This run uses the IHP SG13G2 PDK with a modified .lib file. The gates' delay, capacitance and power values were changed, so the results differ from those of the original IHP SG13G2. The other PDK files (.lef, .gds, wire RC) are unchanged.

===== src/rtl/mem_access_ctrl_if.sv =====
// Request, response and memory-pin bundle for mem_access_ctrl; slave = controller side.
// Latency/backpressure are set by the controller: valid/ready on requests and response, CS-qualified memory pins.
interface mem_access_ctrl_if #(
  parameter int ADDR_BITS = 8,
  parameter int DATA_BITS = 8
);
  logic                 if_req_valid;
  logic [ADDR_BITS-1:0] if_req_addr;
  logic                 if_req_ready;
  logic                 d_req_valid;
  logic                 d_req_we;
  logic [ADDR_BITS-1:0] d_req_addr;
  logic [DATA_BITS-1:0] d_req_wdata;
  logic                 d_req_ready;
  logic                 rsp_valid;
  logic                 rsp_ready;
  logic                 rsp_src;
  logic [DATA_BITS-1:0] rsp_rdata;
  logic                 rsp_err;
  logic                 mem_cs;
  logic                 mem_we;
  logic [ADDR_BITS-1:0] mem_addr;
  logic [DATA_BITS-1:0] mem_wdata;
  logic [DATA_BITS-1:0] mem_rdata;
  logic                 mem_err;

  modport slave (
    input  if_req_valid, if_req_addr, d_req_valid, d_req_we, d_req_addr, d_req_wdata,
    input  rsp_ready, mem_rdata, mem_err,
    output if_req_ready, d_req_ready, rsp_valid, rsp_src, rsp_rdata, rsp_err,
    output mem_cs, mem_we, mem_addr, mem_wdata
  );

  modport master (
    output if_req_valid, if_req_addr, d_req_valid, d_req_we, d_req_addr, d_req_wdata,
    output rsp_ready, mem_rdata, mem_err,
    input  if_req_ready, d_req_ready, rsp_valid, rsp_src, rsp_rdata, rsp_err,
    input  mem_cs, mem_we, mem_addr, mem_wdata
  );
endinterface


===== src/rtl/mem_access_ctrl.sv =====
// Round-robin fetch/data arbiter sequencing one memory access at a time; accept-to-rsp_valid 2 edges, 4 cycles min per txn.
// Backpressure: rsp_ready low holds the response in RESP and no request is accepted until it is taken.
module mem_access_ctrl #(
  parameter int ADDR_BITS = 8,
  parameter int DATA_BITS = 8,
  parameter int ROM_SIZE  = 128
) (
  input  logic               CLK,
  input  logic               RESET,
  mem_access_ctrl_if.slave   bus,
  output logic [7:0]         err_cnt
);

  typedef enum logic [1:0] {IDLE, ISSUE, WAIT, RESP} state_t;

  localparam logic [ADDR_BITS:0] ROM_LIM = ROM_SIZE[ADDR_BITS:0];

  state_t state;
  logic   last_d;
  logic   cur_we;
  logic   cur_src;
  logic   grant_if;
  logic   grant_d;
  logic   rom_wr;

  // Fetch wins unless data is also asking and fetch had the previous grant.
  always_comb begin
    grant_if = bus.if_req_valid && (!bus.d_req_valid || last_d);
    grant_d  = bus.d_req_valid && !grant_if;
    rom_wr   = cur_we && ({1'b0, bus.mem_addr} < ROM_LIM);
  end

  assign bus.if_req_ready = (state == IDLE) && !RESET && grant_if;
  assign bus.d_req_ready  = (state == IDLE) && !RESET && grant_d;

  always_ff @(posedge CLK) begin
    if (RESET) begin
      state         <= IDLE;
      last_d        <= 1'b1;
      cur_we        <= 1'b0;
      cur_src       <= 1'b0;
      bus.rsp_valid <= 1'b0;
      bus.rsp_src   <= 1'b0;
      bus.rsp_rdata <= '0;
      bus.rsp_err   <= 1'b0;
      bus.mem_cs    <= 1'b0;
      bus.mem_we    <= 1'b0;
      bus.mem_addr  <= '0;
      bus.mem_wdata <= '0;
      err_cnt       <= 8'd0;
    end else begin
      case (state)
        IDLE: begin
          if (grant_if) begin
            bus.mem_cs   <= 1'b1;
            bus.mem_we   <= 1'b0;
            bus.mem_addr <= bus.if_req_addr;
            cur_we       <= 1'b0;
            cur_src      <= 1'b0;
            last_d       <= 1'b0;
            state        <= ISSUE;
          end else if (grant_d) begin
            bus.mem_cs    <= 1'b1;
            bus.mem_we    <= bus.d_req_we;
            bus.mem_addr  <= bus.d_req_addr;
            bus.mem_wdata <= bus.d_req_wdata;
            cur_we        <= bus.d_req_we;
            cur_src       <= 1'b1;
            last_d        <= 1'b1;
            state         <= ISSUE;
          end
        end
        ISSUE: begin
          bus.mem_cs <= 1'b0;
          bus.mem_we <= 1'b0;
          state      <= WAIT;
        end
        WAIT: begin
          // A write below the ROM boundary must come back flagged by the memory.
          assert (!rom_wr || bus.mem_err);
          bus.rsp_valid <= 1'b1;
          bus.rsp_src   <= cur_src;
          bus.rsp_rdata <= cur_we ? '0 : bus.mem_rdata;
          bus.rsp_err   <= bus.mem_err;
          if (bus.mem_err && (err_cnt != 8'hFF))
            err_cnt <= err_cnt + 8'd1;
          state <= RESP;
        end
        RESP: begin
          if (bus.rsp_ready) begin
            bus.rsp_valid <= 1'b0;
            state         <= IDLE;
          end
        end
        default: state <= IDLE;
      endcase
    end
  end

endmodule


===== src/flat_wrapper.sv =====
// flat-port wrapper written by rule: the top's interface ports become plain ports
module mem_access_ctrl_flat 
#(
  parameter int ADDR_BITS = 8,
  parameter int DATA_BITS = 8,
  parameter int ROM_SIZE  = 128
)
  (CLK, RESET, err_cnt, bus_if_req_valid, bus_if_req_addr, bus_d_req_valid, bus_d_req_we, bus_d_req_addr, bus_d_req_wdata, bus_rsp_ready, bus_mem_rdata, bus_mem_err, bus_if_req_ready, bus_d_req_ready, bus_rsp_valid, bus_rsp_src, bus_rsp_rdata, bus_rsp_err, bus_mem_cs, bus_mem_we, bus_mem_addr, bus_mem_wdata);
  mem_access_ctrl_if #(.ADDR_BITS(ADDR_BITS), .DATA_BITS(DATA_BITS)) bus_i ();
  input  logic CLK;
  input  logic RESET;
  output logic [7:0] err_cnt;
  input wire logic [$bits(bus_i.if_req_valid)-1:0] bus_if_req_valid;
  input wire logic [$bits(bus_i.if_req_addr)-1:0] bus_if_req_addr;
  input wire logic [$bits(bus_i.d_req_valid)-1:0] bus_d_req_valid;
  input wire logic [$bits(bus_i.d_req_we)-1:0] bus_d_req_we;
  input wire logic [$bits(bus_i.d_req_addr)-1:0] bus_d_req_addr;
  input wire logic [$bits(bus_i.d_req_wdata)-1:0] bus_d_req_wdata;
  input wire logic [$bits(bus_i.rsp_ready)-1:0] bus_rsp_ready;
  input wire logic [$bits(bus_i.mem_rdata)-1:0] bus_mem_rdata;
  input wire logic [$bits(bus_i.mem_err)-1:0] bus_mem_err;
  output wire logic [$bits(bus_i.if_req_ready)-1:0] bus_if_req_ready;
  output wire logic [$bits(bus_i.d_req_ready)-1:0] bus_d_req_ready;
  output wire logic [$bits(bus_i.rsp_valid)-1:0] bus_rsp_valid;
  output wire logic [$bits(bus_i.rsp_src)-1:0] bus_rsp_src;
  output wire logic [$bits(bus_i.rsp_rdata)-1:0] bus_rsp_rdata;
  output wire logic [$bits(bus_i.rsp_err)-1:0] bus_rsp_err;
  output wire logic [$bits(bus_i.mem_cs)-1:0] bus_mem_cs;
  output wire logic [$bits(bus_i.mem_we)-1:0] bus_mem_we;
  output wire logic [$bits(bus_i.mem_addr)-1:0] bus_mem_addr;
  output wire logic [$bits(bus_i.mem_wdata)-1:0] bus_mem_wdata;
  assign bus_i.if_req_valid = bus_if_req_valid;
  assign bus_i.if_req_addr = bus_if_req_addr;
  assign bus_i.d_req_valid = bus_d_req_valid;
  assign bus_i.d_req_we = bus_d_req_we;
  assign bus_i.d_req_addr = bus_d_req_addr;
  assign bus_i.d_req_wdata = bus_d_req_wdata;
  assign bus_i.rsp_ready = bus_rsp_ready;
  assign bus_i.mem_rdata = bus_mem_rdata;
  assign bus_i.mem_err = bus_mem_err;
  assign bus_if_req_ready = bus_i.if_req_ready;
  assign bus_d_req_ready = bus_i.d_req_ready;
  assign bus_rsp_valid = bus_i.rsp_valid;
  assign bus_rsp_src = bus_i.rsp_src;
  assign bus_rsp_rdata = bus_i.rsp_rdata;
  assign bus_rsp_err = bus_i.rsp_err;
  assign bus_mem_cs = bus_i.mem_cs;
  assign bus_mem_we = bus_i.mem_we;
  assign bus_mem_addr = bus_i.mem_addr;
  assign bus_mem_wdata = bus_i.mem_wdata;
  mem_access_ctrl #(.ADDR_BITS(ADDR_BITS), .DATA_BITS(DATA_BITS), .ROM_SIZE(ROM_SIZE)) u_core (.CLK(CLK), .RESET(RESET), .bus(bus_i), .err_cnt(err_cnt));
endmodule

===== config.mk =====
export PLATFORM = ihp-sg13g2
export DESIGN_NAME = mem_access_ctrl_flat
export DESIGN_NICKNAME = d
export VERILOG_FILES = /design/src/rtl/mem_access_ctrl_if.sv /design/src/rtl/mem_access_ctrl.sv /design/src/flat_wrapper.sv
export SDC_FILE = /design/constraint.sdc
export NUM_CORES = 1
export LEC_CHECK = 0
export BUFFER_PORTS_ARGS = -buffer_cell sg13g2_buf_2
export CAP_MARGIN = 10
export CORE_MARGIN = 20
export CORE_UTILIZATION = 50
export DETAILED_ROUTE_END_ITERATION = 16
export LIB_FILES = /design/modified/sg13g2_stdcell_typ_1p20V_25C.lib
export PLACE_DENSITY_LB_ADDON = 0.08
export SLEW_MARGIN = 0
export SYNTH_ARGS = -nofsm -noshare
export SYNTH_HDL_FRONTEND = slang
export SYNTH_SLANG_ARGS = --single-unit

===== constraint.sdc =====
create_clock -name CLK -period 1 [get_ports CLK]
set_input_delay 0.1 -clock CLK [delete_from_list [all_inputs] [get_ports CLK]]
set_output_delay 0.1 -clock CLK [all_outputs]
set_load 0.02 [all_outputs]

===== ihp-sg13g2_excerpts/config.mk =====
# Excerpt of ihp-sg13g2/config.mk
# The design's config.mk overrides what is set with ?=.
export DONT_USE_CELLS += \
sg13g2_lgcp_1 \
sg13g2_sighold \
sg13g2_slgcp_1 \
sg13g2_dfrbp_2
export CORE_MARGIN ?= 17.5
export PLACE_DENSITY ?= 0.65
export MIN_ROUTING_LAYER    ?= Metal2
export MAX_ROUTING_LAYER    ?= Metal5

===== ihp-sg13g2_excerpts/tech.lef =====
# Excerpt of ihp-sg13g2/lef/sg13g2_tech.lef
LAYER Metal2
  TYPE ROUTING ;
  DIRECTION VERTICAL ;
  PITCH 0.48 ;
  WIDTH 0.20 ;
END Metal2
LAYER Metal3
  TYPE ROUTING ;
  DIRECTION HORIZONTAL ;
  PITCH 0.42 ;
  WIDTH 0.20 ;
END Metal3
LAYER Metal4
  TYPE ROUTING ;
  DIRECTION VERTICAL ;
  PITCH 0.48 ;
  WIDTH 0.20 ;
END Metal4
LAYER Metal5
  TYPE ROUTING ;
  DIRECTION HORIZONTAL ;
  PITCH 0.42 ;
  WIDTH 0.20 ;
END Metal5
# Excerpt of ihp-sg13g2/lef/sg13g2_stdcell.lef
SITE CoreSite
  CLASS CORE ;
  SIZE 0.48 BY 3.78 ;
END CoreSite

===== ihp-sg13g2_excerpts/setRC.tcl =====
# Excerpt of ihp-sg13g2/setRC.tcl
# Resistance in kohm and capacitance in pF, per um of wire. Final timing uses extracted values instead.
set_layer_rc -layer Metal2 -resistance 2.53519E-03 -capacitance 1.69121E-04
set_layer_rc -layer Metal3 -resistance 1.54329E-03 -capacitance 1.82832E-04
set_layer_rc -layer Metal4 -resistance 6.31424E-04 -capacitance 1.66454E-04
set_layer_rc -layer Metal5 -resistance 6.84051E-04 -capacitance 8.57431E-05
set_wire_rc -signal -resistance 2.07259E-03 -capacitance 1.73072E-04
set_wire_rc -clock -resistance 2.48603E-03 -capacitance 1.44812E-04

===== ihp-sg13g2_excerpts/modified/cells.lib =====
/* Modified .lib (not the original IHP SG13G2 values) */
/* Excerpt of the modified library that the flow read. It holds, for a selection of cell families,
   the type with the most instances after synthesis (run 1). Some cells of the worst setup path
   after layout (run 1) are included. Delay tables are given for some arcs of that path, cut to the
   rows and columns near its slews and loads. Further tables are examples, with their first few
   index points only. Everything else is left out. */
/* /design/modified/sg13g2_stdcell_typ_1p20V_25C.lib (modified) */
library (sg13g2_stdcell_typ_1p20V_25C) {
  delay_model : table_lookup;
  capacitive_load_unit (1,pf);
  leakage_power_unit : "1pW";
  time_unit : "1ns";
  voltage_unit : "1V";
  nom_voltage : 1.2;
  power_lut_template (POWER_7x7ds1) {
    variable_1 : input_transition_time;
    variable_2 : total_output_net_capacitance;
  }
  lu_table_template (TIMING_DELAY_7x7ds1) {
    variable_1 : input_net_transition;
    variable_2 : total_output_net_capacitance;
  }
  power_lut_template (passive_POWER_7x1ds1) {
    variable_1 : input_transition_time;
  }
  cell (sg13g2_a21oi_1) {
    area : 9.072;
    cell_leakage_power : 87.0025;
    pin (Y) {
      direction : "output";
      function : "!((A1*A2)+B1)";
      timing () {
        related_pin : "A1";
        timing_sense : negative_unate;
        timing_type : combinational;
        cell_rise (TIMING_DELAY_7x7ds1) {
          index_1 ("0.0186, 0.0966");
          index_2 ("0.001, 0.0234");
          values ( \
            "0.041281, 0.157259", \
            "0.0639301, 0.185823" \
          );
        }
      }
      internal_power () {
        related_pin : "B1";
        rise_power (POWER_7x7ds1) {
          index_1 ("0.0186, 0.0966");
          index_2 ("0.001, 0.0234, 0.039");
          values ( \
            "0.00244731, 0.00293559, 0.00289055", \
            "0.00238244, 0.00266401, 0.00271643" \
          );
        }
      }
    }
    pin (A1) {
      direction : "input";
      capacitance : 0.00298378;
    }
    pin (A2) {
      direction : "input";
      capacitance : 0.003019;
    }
    pin (B1) {
      direction : "input";
      capacitance : 0.00284951;
    }
  }
  cell (sg13g2_and4_1) {
    area : 14.5152;
    cell_leakage_power : 148.871;
    pin (X) {
      direction : "output";
      function : "(A*B*C*D)";
      timing () {
        related_pin : "A";
        timing_sense : positive_unate;
        timing_type : combinational;
        cell_rise (TIMING_DELAY_7x7ds1) {
          index_1 ("0.0186, 0.0966");
          index_2 ("0.001, 0.0234, 0.039");
          values ( \
            "0.0716833, 0.123889, 0.152597", \
            "0.0906318, 0.14327, 0.171927" \
          );
        }
      }
    }
    pin (A) {
      direction : "input";
      capacitance : 0.00258305;
    }
    pin (B) {
      direction : "input";
      capacitance : 0.00272041;
    }
    pin (C) {
      direction : "input";
      capacitance : 0.0027154;
    }
    pin (D) {
      direction : "input";
      capacitance : 0.00272407;
    }
  }
  cell (sg13g2_buf_1) {
    area : 7.2576;
    cell_leakage_power : 143.412;
    pin (X) {
      direction : "output";
      function : "A";
    }
    pin (A) {
      direction : "input";
      capacitance : 0.00282924;
    }
  }
  cell (sg13g2_buf_2) {
    area : 9.072;
    pin (X) {
      direction : "output";
      function : "A";
      timing () {
        related_pin : "A";
        timing_sense : positive_unate;
        timing_type : combinational;
        cell_rise (TIMING_DELAY_7x7ds1) {
          index_1 ("0.0186, 0.0966");
          index_2 ("0.001, 0.0468");
          values ( \
            "0.0493401, 0.111058", \
            "0.0822874, 0.144956" \
          );
        }
      }
    }
    pin (A) {
      direction : "input";
      capacitance : 0.00327407;
    }
  }
  cell (sg13g2_dfrbpq_1) {
    area : 48.9888;
    cell_leakage_power : 418.623;
    pin (Q) {
      direction : "output";
      function : "IQ";
      timing () {
        related_pin : "CLK";
        timing_sense : non_unate;
        timing_type : rising_edge;
        cell_fall (TIMING_DELAY_7x7ds1) {
          index_1 ("0.0186, 0.0966");
          index_2 ("0.001, 0.0234");
          values ( \
            "0.0971996, 0.131744", \
            "0.120893, 0.155517" \
          );
        }
      }
    }
    pin (CLK) {
      direction : "input";
      capacitance : 0.00310204;
      internal_power () {
        rise_power (passive_POWER_7x1ds1) {
          index_1 ("0.0186, 0.0966");
          values ( \
            "0.0140294, 0.0135388" \
          );
        }
      }
    }
    pin (D) {
      direction : "input";
      capacitance : 0.00158997;
    }
    pin (RESET_B) {
      direction : "input";
      capacitance : 0.00569706;
    }
    ff (IQ,IQN) {
      clear : "RESET_B'";
      clocked_on : "CLK";
      next_state : "D";
    }
  }
  cell (sg13g2_inv_1) {
    area : 5.4432;
    cell_leakage_power : 56.0728;
    pin (Y) {
      direction : "output";
      function : "!(A)";
      timing () {
        related_pin : "A";
        timing_sense : negative_unate;
        timing_type : combinational;
        cell_rise (TIMING_DELAY_7x7ds1) {
          index_1 ("0.0186, 0.0966");
          index_2 ("0.001, 0.0234");
          values ( \
            "0.01748, 0.0721624", \
            "0.0338584, 0.108272" \
          );
        }
      }
    }
    pin (A) {
      direction : "input";
      capacitance : 0.00278143;
    }
  }
  cell (sg13g2_mux2_1) {
    area : 18.144;
    cell_leakage_power : 327.631;
    pin (X) {
      direction : "output";
      function : "(!S*A0)+(S*A1)";
      timing () {
        related_pin : "A0";
        timing_sense : positive_unate;
        timing_type : combinational;
        cell_rise (TIMING_DELAY_7x7ds1) {
          index_1 ("0.0186, 0.0966, 0.174");
          index_2 ("0.001, 0.0234");
          values ( \
            "0.0668757, 0.126655", \
            "0.0969375, 0.156998", \
            "0.117394, 0.178211" \
          );
        }
      }
    }
    pin (A0) {
      direction : "input";
      capacitance : 0.0035313;
    }
    pin (A1) {
      direction : "input";
      capacitance : 0.00366345;
    }
    pin (S) {
      direction : "input";
      capacitance : 0.00641389;
    }
  }
  cell (sg13g2_nand2_1) {
    area : 7.2576;
    cell_leakage_power : 72.3086;
    pin (Y) {
      direction : "output";
      function : "!(A*B)";
      internal_power () {
        related_pin : "B";
        rise_power (POWER_7x7ds1) {
          index_1 ("0.0186, 0.0966");
          index_2 ("0.001, 0.0234, 0.039");
          values ( \
            "0.00180306, 0.00193944, 0.00191662", \
            "0.00166205, 0.00181361, 0.00181841" \
          );
        }
      }
    }
    pin (A) {
      direction : "input";
      capacitance : 0.00305909;
    }
    pin (B) {
      direction : "input";
      capacitance : 0.00315681;
    }
  }
  cell (sg13g2_nand3_1) {
    area : 9.072;
    pin (Y) {
      direction : "output";
      function : "!(A*B*C)";
      timing () {
        related_pin : "B";
        timing_sense : negative_unate;
        timing_type : combinational;
        cell_fall (TIMING_DELAY_7x7ds1) {
          index_1 ("0.0186, 0.0966");
          index_2 ("0.001, 0.0234, 0.039");
          values ( \
            "0.0479833, 0.169779, 0.25348", \
            "0.0713708, 0.200759, 0.284882" \
          );
        }
      }
    }
    pin (A) {
      direction : "input";
      capacitance : 0.00305256;
    }
    pin (B) {
      direction : "input";
      capacitance : 0.00319006;
    }
    pin (C) {
      direction : "input";
      capacitance : 0.00315792;
    }
  }
  cell (sg13g2_nor2_1) {
    area : 7.2576;
    cell_leakage_power : 56.388;
    pin (Y) {
      direction : "output";
      function : "!(A+B)";
      timing () {
        related_pin : "B";
        timing_sense : negative_unate;
        timing_type : combinational;
        cell_rise (TIMING_DELAY_7x7ds1) {
          index_1 ("0.0966, 0.174, 0.3294");
          index_2 ("0.001, 0.0234");
          values ( \
            "0.0501537, 0.174742", \
            "0.0607798, 0.203346", \
            "0.0752815, 0.253585" \
          );
        }
      }
    }
    pin (A) {
      direction : "input";
      capacitance : 0.00331434;
    }
    pin (B) {
      direction : "input";
      capacitance : 0.00318178;
    }
  }
  cell (sg13g2_o21ai_1) {
    area : 9.072;
    cell_leakage_power : 111.443;
    pin (Y) {
      direction : "output";
      function : "!((A1+A2)*B1)";
      timing () {
        related_pin : "A1";
        timing_sense : negative_unate;
        timing_type : combinational;
        cell_rise (TIMING_DELAY_7x7ds1) {
          index_1 ("0.0186, 0.0966");
          index_2 ("0.001, 0.0234, 0.039");
          values ( \
            "0.0374312, 0.125231, 0.185351", \
            "0.053395, 0.143378, 0.203656" \
          );
        }
      }
    }
    pin (A1) {
      direction : "input";
      capacitance : 0.00428187;
    }
    pin (A2) {
      direction : "input";
      capacitance : 0.00424256;
    }
    pin (B1) {
      direction : "input";
      capacitance : 0.00407623;
    }
  }
  cell (sg13g2_tiehi) {
    area : 7.2576;
    cell_leakage_power : 45.2916;
    pin (L_HI) {
      direction : "output";
      function : "1";
    }
  }
  cell (sg13g2_xnor2_1) {
    area : 14.5152;
    cell_leakage_power : 229.825;
    pin (Y) {
      direction : "output";
      function : "!(A^B)";
      timing () {
        related_pin : "A";
        timing_sense : non_unate;
        timing_type : combinational;
        cell_rise (TIMING_DELAY_7x7ds1) {
          index_1 ("0.0186, 0.0966");
          index_2 ("0.001, 0.0234, 0.039");
          values ( \
            "0.042429, 0.145404, 0.215551", \
            "0.0639115, 0.170495, 0.240926" \
          );
        }
      }
    }
    pin (A) {
      direction : "input";
      capacitance : 0.00607153;
    }
    pin (B) {
      direction : "input";
      capacitance : 0.00549537;
    }
  }
}

Results with the modified .lib:
# Word-level counts from Yosys, hierarchy flattened
# Cells that the tools add are included.
# Widths: inputs -> output; s select.
[op_classes] n_bitwise=1 n_mux=16 addsub=1 reduce_logical=20 n_eq_ne=6
[ops] cell="$mux 8" n=3
[ops] cell="$reduce_and 2->1" n=5
[ops] cell="$add 8x1->8 const B" n=1
[ops] cell="$ne 8x8->1 const B" n=1
[ops] cell="$pmux 2 s4" n=1
[ops] cell="$logic_and 1x1->1" n=6
[ops] cell="$mux 1" n=6
[ops] cell="$mux 2" n=3
[ops] cell="$pmux 1 s2" n=3
[ops] cell="$reduce_bool 2->1" n=3
[ops] cell="$eq 2x2->1 const B" n=2
[ops] cell="$logic_not 1->1" n=3
[ops] cell="$ne 3x1->1 const B" n=1
[ops] cell="$reduce_and 3->1" n=1
[ops] cell="$eq 2x1->1 const B" n=1
[ops] cell="$logic_not 2->1" n=1
[ops] cell="$ne 2x2->1 const B" n=1
[ops] cell="$logic_or 1x1->1" n=1
[ops] cell="$not 1->1" n=1
[word_totals] out_inout_bits=39 reg_bits=42

# Depth between registers and ports, before layout
# Gate-level depths: netlist (run 1).
[depth] depth_word=8 mapped_depth=5 mapped_depth_nobuf=4

# Worst setup path before layout (run 1)
# Ideal clock, no wire load.
[synth_timing] path_kind="input to output" from="input port bus_if_req_valid" to="output port bus_if_req_ready" t_arrival_ns=0.628 setup_slack_ns=0.272 stages=3 path_buffers=1 path_cell_list="buf_1 -> nand2_2 -> nor4_1"
[synth_between] elab_chain_cells=2
[synth_rtl] element="start, declared" line="flat_wrapper.sv:13" text="input wire logic [$bits(bus_i.if_req_valid)-1:0] bus_if_req_valid;"
[synth_rtl] element="$logic_and 1x1->1" line="mem_access_ctrl.sv:28" text="grant_if = bus.if_req_valid && (!bus.d_req_valid || last_d);"
[synth_rtl] element="$logic_and 1x1->1" line="mem_access_ctrl.sv:33" text="assign bus.if_req_ready = (state == IDLE) && !RESET && grant_if;"
[synth_rtl] element="end, declared" line="flat_wrapper.sv:22" text="output wire logic [$bits(bus_i.if_req_ready)-1:0] bus_if_req_ready;"
# No other way between the ends.

# Final worst setup path (run 1)
[layout_timing] from="register u_core.state[1]" to="output port bus_d_req_ready"
[layout_between] elab_chain_cells=3
[layout_rtl] element="start, declared" line="mem_access_ctrl.sv:18" text="state_t state;"
[layout_rtl] element="start signal, assigned" line="mem_access_ctrl.sv:38" text="state <= IDLE;"
[layout_rtl] element="start signal, assigned" line="mem_access_ctrl.sv:61" text="state <= ISSUE;"
[layout_rtl] element="start signal, assigned" line="mem_access_ctrl.sv:70" text="state <= ISSUE;"
[layout_rtl] element="$logic_not 2->1" line="mem_access_ctrl.sv:34" text="assign bus.d_req_ready = (state == IDLE) && !RESET && grant_d;"
[layout_rtl] element="$logic_and 1x1->1 (2 in series)" line="mem_access_ctrl.sv:34"
[layout_rtl] element="end, declared" line="flat_wrapper.sv:23" text="output wire logic [$bits(bus_i.d_req_ready)-1:0] bus_d_req_ready;"
# No other way between the ends.

# Cells and area after synthesis (run 1), for the excerpt's cell types
[synth_cells_by_type] cell="dfrbpq_1" n=42 total_area_um2=2057.5
[synth_cells_by_type] cell="nand2_1" n=36 total_area_um2=261.3
[synth_cells_by_type] cell="a21oi_1" n=34 total_area_um2=308.4
[synth_cells_by_type] cell="o21ai_1" n=21 total_area_um2=190.5
[synth_cells_by_type] cell="nor2_1" n=9 total_area_um2=65.3
[synth_cells_by_type] cell="buf_1" n=6 total_area_um2=43.5
[synth_cells_by_type] cell="nand3_1" n=5 total_area_um2=45.4
[synth_cells_by_type] cell="and4_1" n=4 total_area_um2=58.1
[synth_cells_by_type] cell="inv_1" n=4 total_area_um2=21.8
[synth_cells_by_type] cell="mux2_1" n=2 total_area_um2=36.3
[synth_cells_by_type] cell="buf_2" n=2 total_area_um2=18.1
[synth_cells_by_type] cell="xnor2_1" n=1 total_area_um2=14.5
[synth_cells_by_type] cell="tiehi" n=1 total_area_um2=7.3
[synth_cells_by_type] cell="other types (17)" n=41 total_area_um2=499.0
[synth_cells_by_type] cell="all cells" n=208 total_area_um2=3627.0

# Worst setup path after layout (run 1), arc by arc
# With extracted wires. A load is pins plus wire; the timer also models wire resistance, so a delay can differ from the table's value at that load.
[layout_launch] path_kind="register to output" launch_clk_at_ns=0.2069
[layout_path_arcs] cell="dfrbpq_1" arc="CLK->Q" edge_in_out="rise->fall" wire_delay_in_ns=0.0000 input_transition_ns=0.0420 load_pF=0.0217 arc_delay_ns=0.1361 t_out_ns=0.3430
[layout_path_arcs] cell="nor2_2" arc="A->Y" edge_in_out="fall->rise" wire_delay_in_ns=0.0002 input_transition_ns=0.0467 load_pF=0.0217 arc_delay_ns=0.0962 t_out_ns=0.4394
[layout_path_arcs] cell="nand3_1" arc="B->Y" edge_in_out="rise->fall" wire_delay_in_ns=0.0003 input_transition_ns=0.0922 load_pF=0.0197 arc_delay_ns=0.1774 t_out_ns=0.6171
[layout_path_arcs] cell="nor2_1" arc="B->Y" edge_in_out="fall->rise" wire_delay_in_ns=0.0001 input_transition_ns=0.1644 load_pF=0.0037 arc_delay_ns=0.0763 t_out_ns=0.6935
[layout_path_arcs] cell="buf_2" arc="A->X" edge_in_out="rise->rise" wire_delay_in_ns=0.0000 input_transition_ns=0.0628 load_pF=0.0235 arc_delay_ns=0.0983 t_out_ns=0.7918
[layout_capture] t_arrival_ns=0.7922 required_ns=0.9000 setup_slack_ns=0.1078

Results with the modified .lib:
==> results.toml, run 1 <==
[drt]
antenna_left = 0
metal2Wirelength_microns = 4310
route.metal4.wl_microns = 44
drc_errors = 0
wl_per_cell_microns = 21.5
routed.top_layer = "Metal4"
wl_metal3_microns = 3140
first_iter_violations = 38
drt-total-wl_microns = 7500
vias = 1699
via_per_inst = 4.87
drt-pass1-iter-count = 5

[setup_path]
critPathLaunchType = "flip-flop"
reg2reg_to = "u_core.err_cnt[1]$_SDFFE_PP0P_"
crit_required_ps = 900
crit_end = "bus_d_req_ready"
regToRegStartpoint = "u_core.state[1]$_SDFFE_PP0P_"
crit_path_max_incr_delay_ps = 180
cp-startpoint = "u_core.state[1]$_SDFFE_PP0P_"
critPathCaptureType = "output port"
worst-setup-path-type = "reg2out"
cp_cell_sequence = "nor2_2 -> nand3_1 -> nor2_1 -> buf_2"
cp_slowest_cell = "nand3_1"
reg2reg_depth = 5
reg2reg_slack_ps = 180
critPathArrivalTime_ps = 790
path_max_fanout = 5

[global_route]
grt_max_degree = 9
grt-ovfl-total = 0
grt_use_total_pct = 6.75
grt_pass1_wl_microns = 11400
grt_pass1_vias = 1787
antenna_found_initial = 0

[clock_tree]
cts_setup_buffers = 0
cts_tree = "done"
clkSinkCount = 42
post_cts_resized = 0
clk_pin_slew_ps = 40
cts_buffers = 9
root_buffer = "buf_4"
ctsHtreeMaxLevel = 3
clk_latency_ps = 210
cts.path.max_buffers = 2
cts_hold_repair.buffers = 0

[finish]
drive_gt1_share_pct = 28.7
area_delta_synth_final_pct = 33.5
diodes = 0
fillers = 344
final_nets = 384

[pwr]
ir_drop_uv = 8550
p_per_area_nw_per_um2 = 900
totalPowerFinal_uw = 4360
power_leakage_uw = 0.122

[sta]
period_needed_ps = 892
worst_pin_slew_ps = 231
drv_slew = 0
slew_headroom_pct = 90.8
tns_ps = 0
finalCritPeriodShare_pct = 89.2
hold_viol_final = 0
finalSetupViolCount = 0
finalClockSkew_ps = 3.68
drv_fanout = 0
holdWs_ps = 27.3
rsz0062_at_grt = "false"
max_freq_mhz = 1120

[floorplanning]
dieArea_sq_um = 15700
die_w_microns = 125
fp.dieH_microns = 125
initial_core_util_pct = 53.8
row_count = 21
core-area_sq_um = 6740
ios = 78
tapCellCount = 0

[logic_synthesis]
synth_area_leaders = "dfrbpq_1, a21oi_1, nand2_1"
ys_seq_elements = 42
synth.distinct_cells = 30
synth_cells = 208
synth_area_sq_um = 3630
avgSynthCellArea_sq_um = 17.4
synth-main-ff-cell = "dfrbpq_1"
synth_top_area_share_pct = 56.7
synth_area_leader_cell = "dfrbpq_1"
ys_seq_area_share_pct = 56.7
yosysWarnings = 1

[placement]
io_buffers = 77
dp_hpwl_microns = 6080
gp_congestion = 0.516

[min_path]
hold_path_class = "in2reg"

[status]
outcome = "finished, final reports clean"

[run]
drv_cap = 0
[cells by family after synthesis]
family | after synthesis | synth area share, %
AOI/OAI and AO/OA | 67 | 18.2
xor gates and xnor gates | 1 | 0.400
buffers and inverters | 14 | 3.35
DFF | 42 | 56.7
muxes | 2 | 1.00
other | 1 | 0.200
and+or+nand+nor | 81 | 20.2
[synthesized netlist by cell type (3+ instances only)]
cell type,n
dfrbpq_1,42
nand2_1,36
a21oi_1,34
o21ai_1,21
nand3b_1,9
nor2_1,9
a21o_1,8
buf_1,6
nand3_1,5
and4_1,4
inv_1,4
nor3_1,4
a21oi_2,3
nor2b_1,3
[how the worst min path moves through the flow]
stage	startpoint	end	depth (start not counted)
2_1_floorplan	bus_d_req_wdata[0]	u_core.bus.mem_wdata[0]$_SDFFE_PP0P_	2
6_report	RESET	u_core.state[0]$_SDFFE_PP0P_	2
5_1_grt	bus_d_req_wdata[6]	u_core.bus.mem_wdata[6]$_SDFFE_PP0P_	3
3_5_place_dp	u_core.bus.rsp_rdata[7]$_SDFFE_PP0P_	u_core.bus.rsp_rdata[7]$_SDFFE_PP0P_	2
4_1_cts	RESET	u_core.state[0]$_SDFFE_PP0P_	2
3_3_place_gp	u_core.bus.rsp_rdata[7]$_SDFFE_PP0P_	u_core.bus.rsp_rdata[7]$_SDFFE_PP0P_	2
[cells in the final DEF (no fill, tap or decap), types with 2 or more instances in the layout]
master	n
buf_1	17
a21oi_1	34
nor2b_1	3
nand3b_1	9
and4_1	4
nor3_1	4
o21ai_1	21
nand2b_1	2
a21oi_2	3
inv_1	4
buf_2	84
buf_4	9
nor2_1	9
mux2_1	2
tiehi	42
and3_1	2
dfrbpq_1	42
nand2_1	36
nand3_1	5
a21o_1	8
[cell type report]
cell class / count / area [sq um] / area share (%)
inverters: 4 / 21.8 / 0.450
multi-input cells: 151 / 1440 / 29.8
tie cells: 42 / 305 / 6.30
repair buffers: 95 / 831 / 17.2
clock buffers: 15 / 185 / 3.82
flip-flops and latches: 42 / 2060 / 42.5
[layer usage]
metal   track usage [%]  up-vias
Metal1                -      989
Metal2             18.1      701
Metal3             9.96        9
Metal4                0        0
Metal5                0        -
[flip-flops by register name (all words and copies together), names as in the netlist, 2 cells and up]
register and count:
u_core.bus.mem_wdata 8, u_core.err_cnt 8, u_core.state 2, u_core.bus.mem_addr 8, u_core.bus.rsp_rdata 8
[power by group]
group          switching, uW  internal [uW]
logic                    262            176
registers               43.9           3050
clock network            418            405
total                    724           3630
[metrics by stage]
stage | cells | worst slack [ps] | area [sq um] | util [%]
detailed placement | 334 | 190 | 4660 | 69.0
global route | 349 | 5.27 | 4840 | 71.8
global placement | 334 | 210 | 4660 | 69.0
finish | 349 | 108 | 4840 | 71.8
floorplan | 249 | 272 | 3920 | -
CTS | 349 | 87.6 | 4840 | 71.8
[worst max-delay path, delay by kind of cell, from the launching register on]
family / cells / cell delay [ps]
buf+inv: 1 / 100
flops: 1 / 140
simple gates: 3 / 360
(Power assumes the default switching activity.)
==> run 2, diff against run 1 <==
Clock period 1 ns to 0.99 ns, I/O delays scaled along.
Results with the modified .lib:
==> run 2 against run 1 <==
  * Sequential power rose by 1%
  * Clock skew rose by 2.7 ps
  * Cell count did not move
  * Largest cell class unchanged
  * Cell area barely moved
  * Highest routed layer unchanged
  * First-iteration DRC count rose by 89%
  * Core utilization barely moved
  * Count of clock-buffer cells in the layout did not move
  * Sequential cell count did not move
  * Sequential share of layout area barely moved
  * Critical path depth did not move
  * Combinational power rose by 2%
  * Global-route usage fell by 0.058 points
==> results.toml, run 2 (synthesis results as in run 1) <==
[status]
outcome = "finished, final reports clean"

[setup_path]
critPathArrivalTime_ps = 1000
cp_cell_sequence = "nor2b_1 -> buf_1 -> nand3b_1 -> a21oi_1"
path_max_fanout = 7
cp_slowest_cell = "nor2b_1"
critPathLaunchType = "flip-flop"
critPathBufInv = 1
reg2reg_to = "u_core.bus.rsp_rdata[3]$_SDFFE_PP0P_"
critPathCaptureType = "flip-flop"
reg2reg_depth = 4
crit_path_max_incr_delay_ps = 250
crit_required_ps = 1110
regToRegStartpoint = "u_core.state[1]$_SDFFE_PP0P_"
cp_top_family = "simple AND/OR/NAND/NOR gates"
reg2reg_slack_ps = 120
worst-setup-path-type = "reg2reg"

[min_path]
hold_path_class = "in2reg"
hold_path_end = "u_core.state[0]$_SDFFE_PP0P_"
hp-start = "RESET"
hold_depth = 2

[drt]
via_per_inst = 5.12
first_iter_violations = 72
drt-total-wl_microns = 7490
drt-pass1-iter-count = 4
wl_per_cell_microns = 21.5
antenna_left = 0
drc_errors = 0
vias = 1787

[floorplanning]
row_count = 21
die_w_microns = 125
ios = 78
dieArea_sq_um = 15700
fp.dieH_microns = 125
initial_core_util_pct = 53.8
core-area_sq_um = 6740
tapCellCount = 0

[clock_tree]
post_cts_resized = 0
clk_latency_ps = 210
clkSinkCount = 42
cts_hold_repair.buffers = 0
cts.path.max_buffers = 2
root_buffer = "buf_4"
ctsHtreeMaxLevel = 3
cts_buffers = 9
cts_setup_buffers = 0
clk_pin_slew_ps = 40
cts_tree = "done"

[global_route]
grt_max_degree = 9
antenna_found_initial = 0
grt_pass1_wl_microns = 11600
grt_use_total_pct = 6.70
grt-ovfl-total = 0
grt_pass1_vias = 1842

[finish]
drive_gt1_share_pct = 28.9
ff_latch_area_sq_um = 2060
area_delta_synth_final_pct = 33.5
most-common-layout-cells = "buf_2, dfrbpq_1, tiehi, nand2_1, a21oi_1"
multi_input_area_sq_um = 1440
final_common_cell = "buf_2"
diodes = 0
instances_no_fill = 349
fillers = 365
final_nets = 384

[pwr]
p_per_area_nw_per_um2 = 909
power_leakage_uw = 0.120
totalPowerFinal_uw = 4400
ir_drop_uv = 7300

[sta]
finalCritPeriodShare_pct = 88.2
hold_viol_final = 0
finalSetupViolCount = 0
timing.final.ws_setup_ps = 116
rsz0062_at_grt = "false"
max_freq_mhz = 1140
worst_pin_slew_ps = 253
drv_slew = 0
finalClockSkew_ps = 6.41
slew_headroom_pct = 89.9
holdWs_ps = 19.0
period_needed_ps = 874
tns_ps = 0
drv_fanout = 0

[placement]
gp_congestion = 0.515
dp_hpwl_microns = 6000
io_buffers = 77
dp_slack_ps = 135
dp.cells = 334

[run]
drv_cap = 0
run 2: cell type report:
type | count | area share [%]
timing repair buffer | 95 | 17.2
multi-input combinational | 151 | 29.7
sequential | 42 | 42.5
inverter | 4 | 0.450
tie | 42 | 6.29
clock buffer | 15 | 3.82
run 2: how the worst max path moves through the flow:
stage / slack [ps] / startpoint / depth (start not counted) / end
6_report: 120 / u_core.state[1]$_SDFFE_PP0P_ / 4 / u_core.bus.rsp_rdata[3]$_SDFFE_PP0P_
5_1_grt: 40 / u_core.state[1]$_SDFFE_PP0P_ / 4 / u_core.bus.rsp_rdata[3]$_SDFFE_PP0P_
4_1_cts: 120 / u_core.state[1]$_SDFFE_PP0P_ / 4 / u_core.bus.rsp_rdata[3]$_SDFFE_PP0P_
3_5_place_dp: 130 / u_core.state[1]$_SDFFE_PP0P_ / 4 / u_core.bus.rsp_rdata[3]$_SDFFE_PP0P_
3_3_place_gp: 190 / u_core.state[1]$_SDFFE_PP0P_ / 4 / u_core.bus.rsp_rdata[2]$_SDFFE_PP0P_
2_1_floorplan: 260 / bus_if_req_valid / 3 / bus_if_req_ready
run 2: metrics by stage:
step                      instance area (sq um)  utilization (%)
after floorplan                            3920                -
after global placement                     4660             69.1
after detailed placement                   4660             69.1
after CTS                                  4840             71.8
after global routing                       4840             71.8
final                                      4840             71.8
run 2: power by group:
part           internal [uW]  total [uW]  switching (uW)
clock network            410         831             421
registers               3080        3130            44.5
logic                    179         445             266
run 2: per-layer routing:
metal,up-vias,routed length [microns],track usage (%)
Metal1,992,-,-
Metal4,0,110,0
Metal5,-,0,0
Metal3,23,3200,10.1
Metal2,772,4180,17.6
==> run 3, diff against run 2 <==
Settings changed: CORE_UTILIZATION 50 to 51, CTS_BUF_LIST set to sg13g2_buf_8.
Results with the modified .lib:
==> run 3 against run 2 <==
  * Power grew 6.9%
  * Routed wire length grew 5.0%
  * Clock skew shrank 5.1 ps
  * Cell area grew 1.2%
==> results.toml, run 3 (synthesis results as in run 1) <==
[global_route]
metal4_usage_pct = 0
grt-busiest-layer = "Metal2"
antenna_found_initial = 0
grt_max_degree = 9
grt_use_total_pct = 7.01
grt_use_metal2_pct = 19.4
grt_pass1_vias = 1752
metal3_usage_pct = 9.82
grt-ovfl-total = 0
grt_pass1_wl_microns = 11800

[drt]
vias = 1740
wl_per_cell_microns = 22.5
drt-pass1-iter-count = 4
drc_errors = 0
drt-total-wl_microns = 7860
first_iter_violations = 85
antenna_left = 0
via_per_inst = 4.99

[floorplanning]
dieArea_sq_um = 15500
tapCellCount = 0
ios = 78
initial_core_util_pct = 54.4
fp.dieH_microns = 124
core-area_sq_um = 6670
die_w_microns = 124
row_count = 21

[sta]
period_needed_ps = 877
rsz0062_at_grt = "false"
finalClockSkew_ps = 1.30
worst_pin_slew_ps = 210
finalCritPeriodShare_pct = 88.5
finalSetupViolCount = 0
hold_viol_final = 0
drv_slew = 0
drv_fanout = 0
max_freq_mhz = 1140
slew_headroom_pct = 91.6
tns_ps = 0

[placement]
gp_congestion = 0.516
dp_hpwl_microns = 6400
io_buffers = 77

[finish]
postLayoutCoreUtil_pct = 73.5
final_common_cell = "buf_2"
fillers = 309
most-common-layout-cells = "buf_2, dfrbpq_1, tiehi, nand2_1, a21oi_1"
area_delta_synth_final_pct = 35.1
final_nets = 384
drive_gt1_share_pct = 26.9
diodes = 0

[min_path]
hold_path_class = "in2reg"

[setup_path]
worst-setup-path-type = "reg2out"
cp_cell_sequence = "nor2_2 -> nand3_1 -> nor2_1 -> buf_2"
crit_path_max_incr_delay_ps = 190
critPathArrivalTime_ps = 780
critPathCaptureType = "output port"
crit_required_ps = 890
cp_slowest_cell = "nand3_1"
path_max_fanout = 7
critPathLaunchType = "flip-flop"

[clock_tree]
clk_pin_slew_ps = 30
cts_buffers = 9
ctsHtreeMaxLevel = 3
cts_hold_repair.buffers = 0
root_buffer = "buf_8"
cts_tree = "done"
clk_latency_ps = 160
cts_setup_buffers = 0
cts.path.max_buffers = 2
clkSinkCount = 42
post_cts_resized = 0

[status]
outcome = "finished, final reports clean"

[run]
drv_cap = 0

[pwr]
ir_drop_uv = 6510
p_per_area_nw_per_um2 = 960
power_leakage_uw = 0.121
-- run 3: changes by cell type in the layout (fill, tap and decap cells not counted) --
| cell | delta |
|---|---|
| buf_1 | +1 |
| buf_4 | -9 |
| buf_8 | +9 |
| buf_2 | -7 |
| inv_1 | +6 |
-- run 3: worst paths after layout --
kind | slack (ps) | to | startpoint | cells after the start
worst min-delay path | 60 | u_core.state[0]$_SDFFE_PP0P_ | RESET | 2
worst max-delay path | 110 | bus_d_req_ready | u_core.state[0]$_SDFFE_PP0P_ | 4
worst max register to register | 180 | u_core.bus.rsp_rdata[1]$_SDFFE_PP0P_ | u_core.state[1]$_SDFFE_PP0P_ | 4
worst min register to register | 200 | u_core.bus.rsp_rdata[0]$_SDFFE_PP0P_ | u_core.bus.rsp_rdata[0]$_SDFFE_PP0P_ | 2
-- run 3: area by class of cell --
type                            count  area (sq um)  area share [%]
Clock buffer                        9           212            4.33
Clock inverter                      6          32.7           0.666
Inverter                            4          21.8           0.444
Multi-Input combinational cell    151          1440            29.4
Sequential cell                    42          2060            42.0
Tie cell                           42           305            6.22
Timing Repair Buffer               95           831            17.0
-- run 3: critical path, delay by kind of cell, from the launching register on --
family | cells | cell delay [ps]
buffers and inverters | 1 | 100
flip-flops | 1 | 150
AND/OR/NAND/NOR | 3 | 370
-- run 3: power by group --
group	total (uW)	switching (uW)	internal [uW]
sequential	3140	45.9	3090
clock	1120	487	635
combinational	445	266	178
total	4710	800	3910
-- run 3: per-stage QoR --
| stage | total power, uW | instances | hold slack (ps) | setup slack [ps] | area [sq um] |
|---|---|---|---|---|---|
| floorplan | 3430 | 249 | 181 | 264 | 3920 |
| global placement | 3590 | 334 | 196 | 246 | 4660 |
| detailed placement | 3610 | 334 | 200 | 203 | 4660 |
| CTS | 4730 | 349 | 59.1 | 103 | 4900 |
| global route | 4840 | 349 | 58.9 | 19.1 | 4900 |
| finish | 4710 | 349 | 63.0 | 113 | 4900 |
-- run 3: metal layers --
| metal | share of wire (%) | wire, microns |
|---|---|---|
| Metal2 | 59 | 4630 |
| Metal3 | 40 | 3110 |
| Metal4 | 1.6 | 123 |
| Metal5 | 0 | 0 |
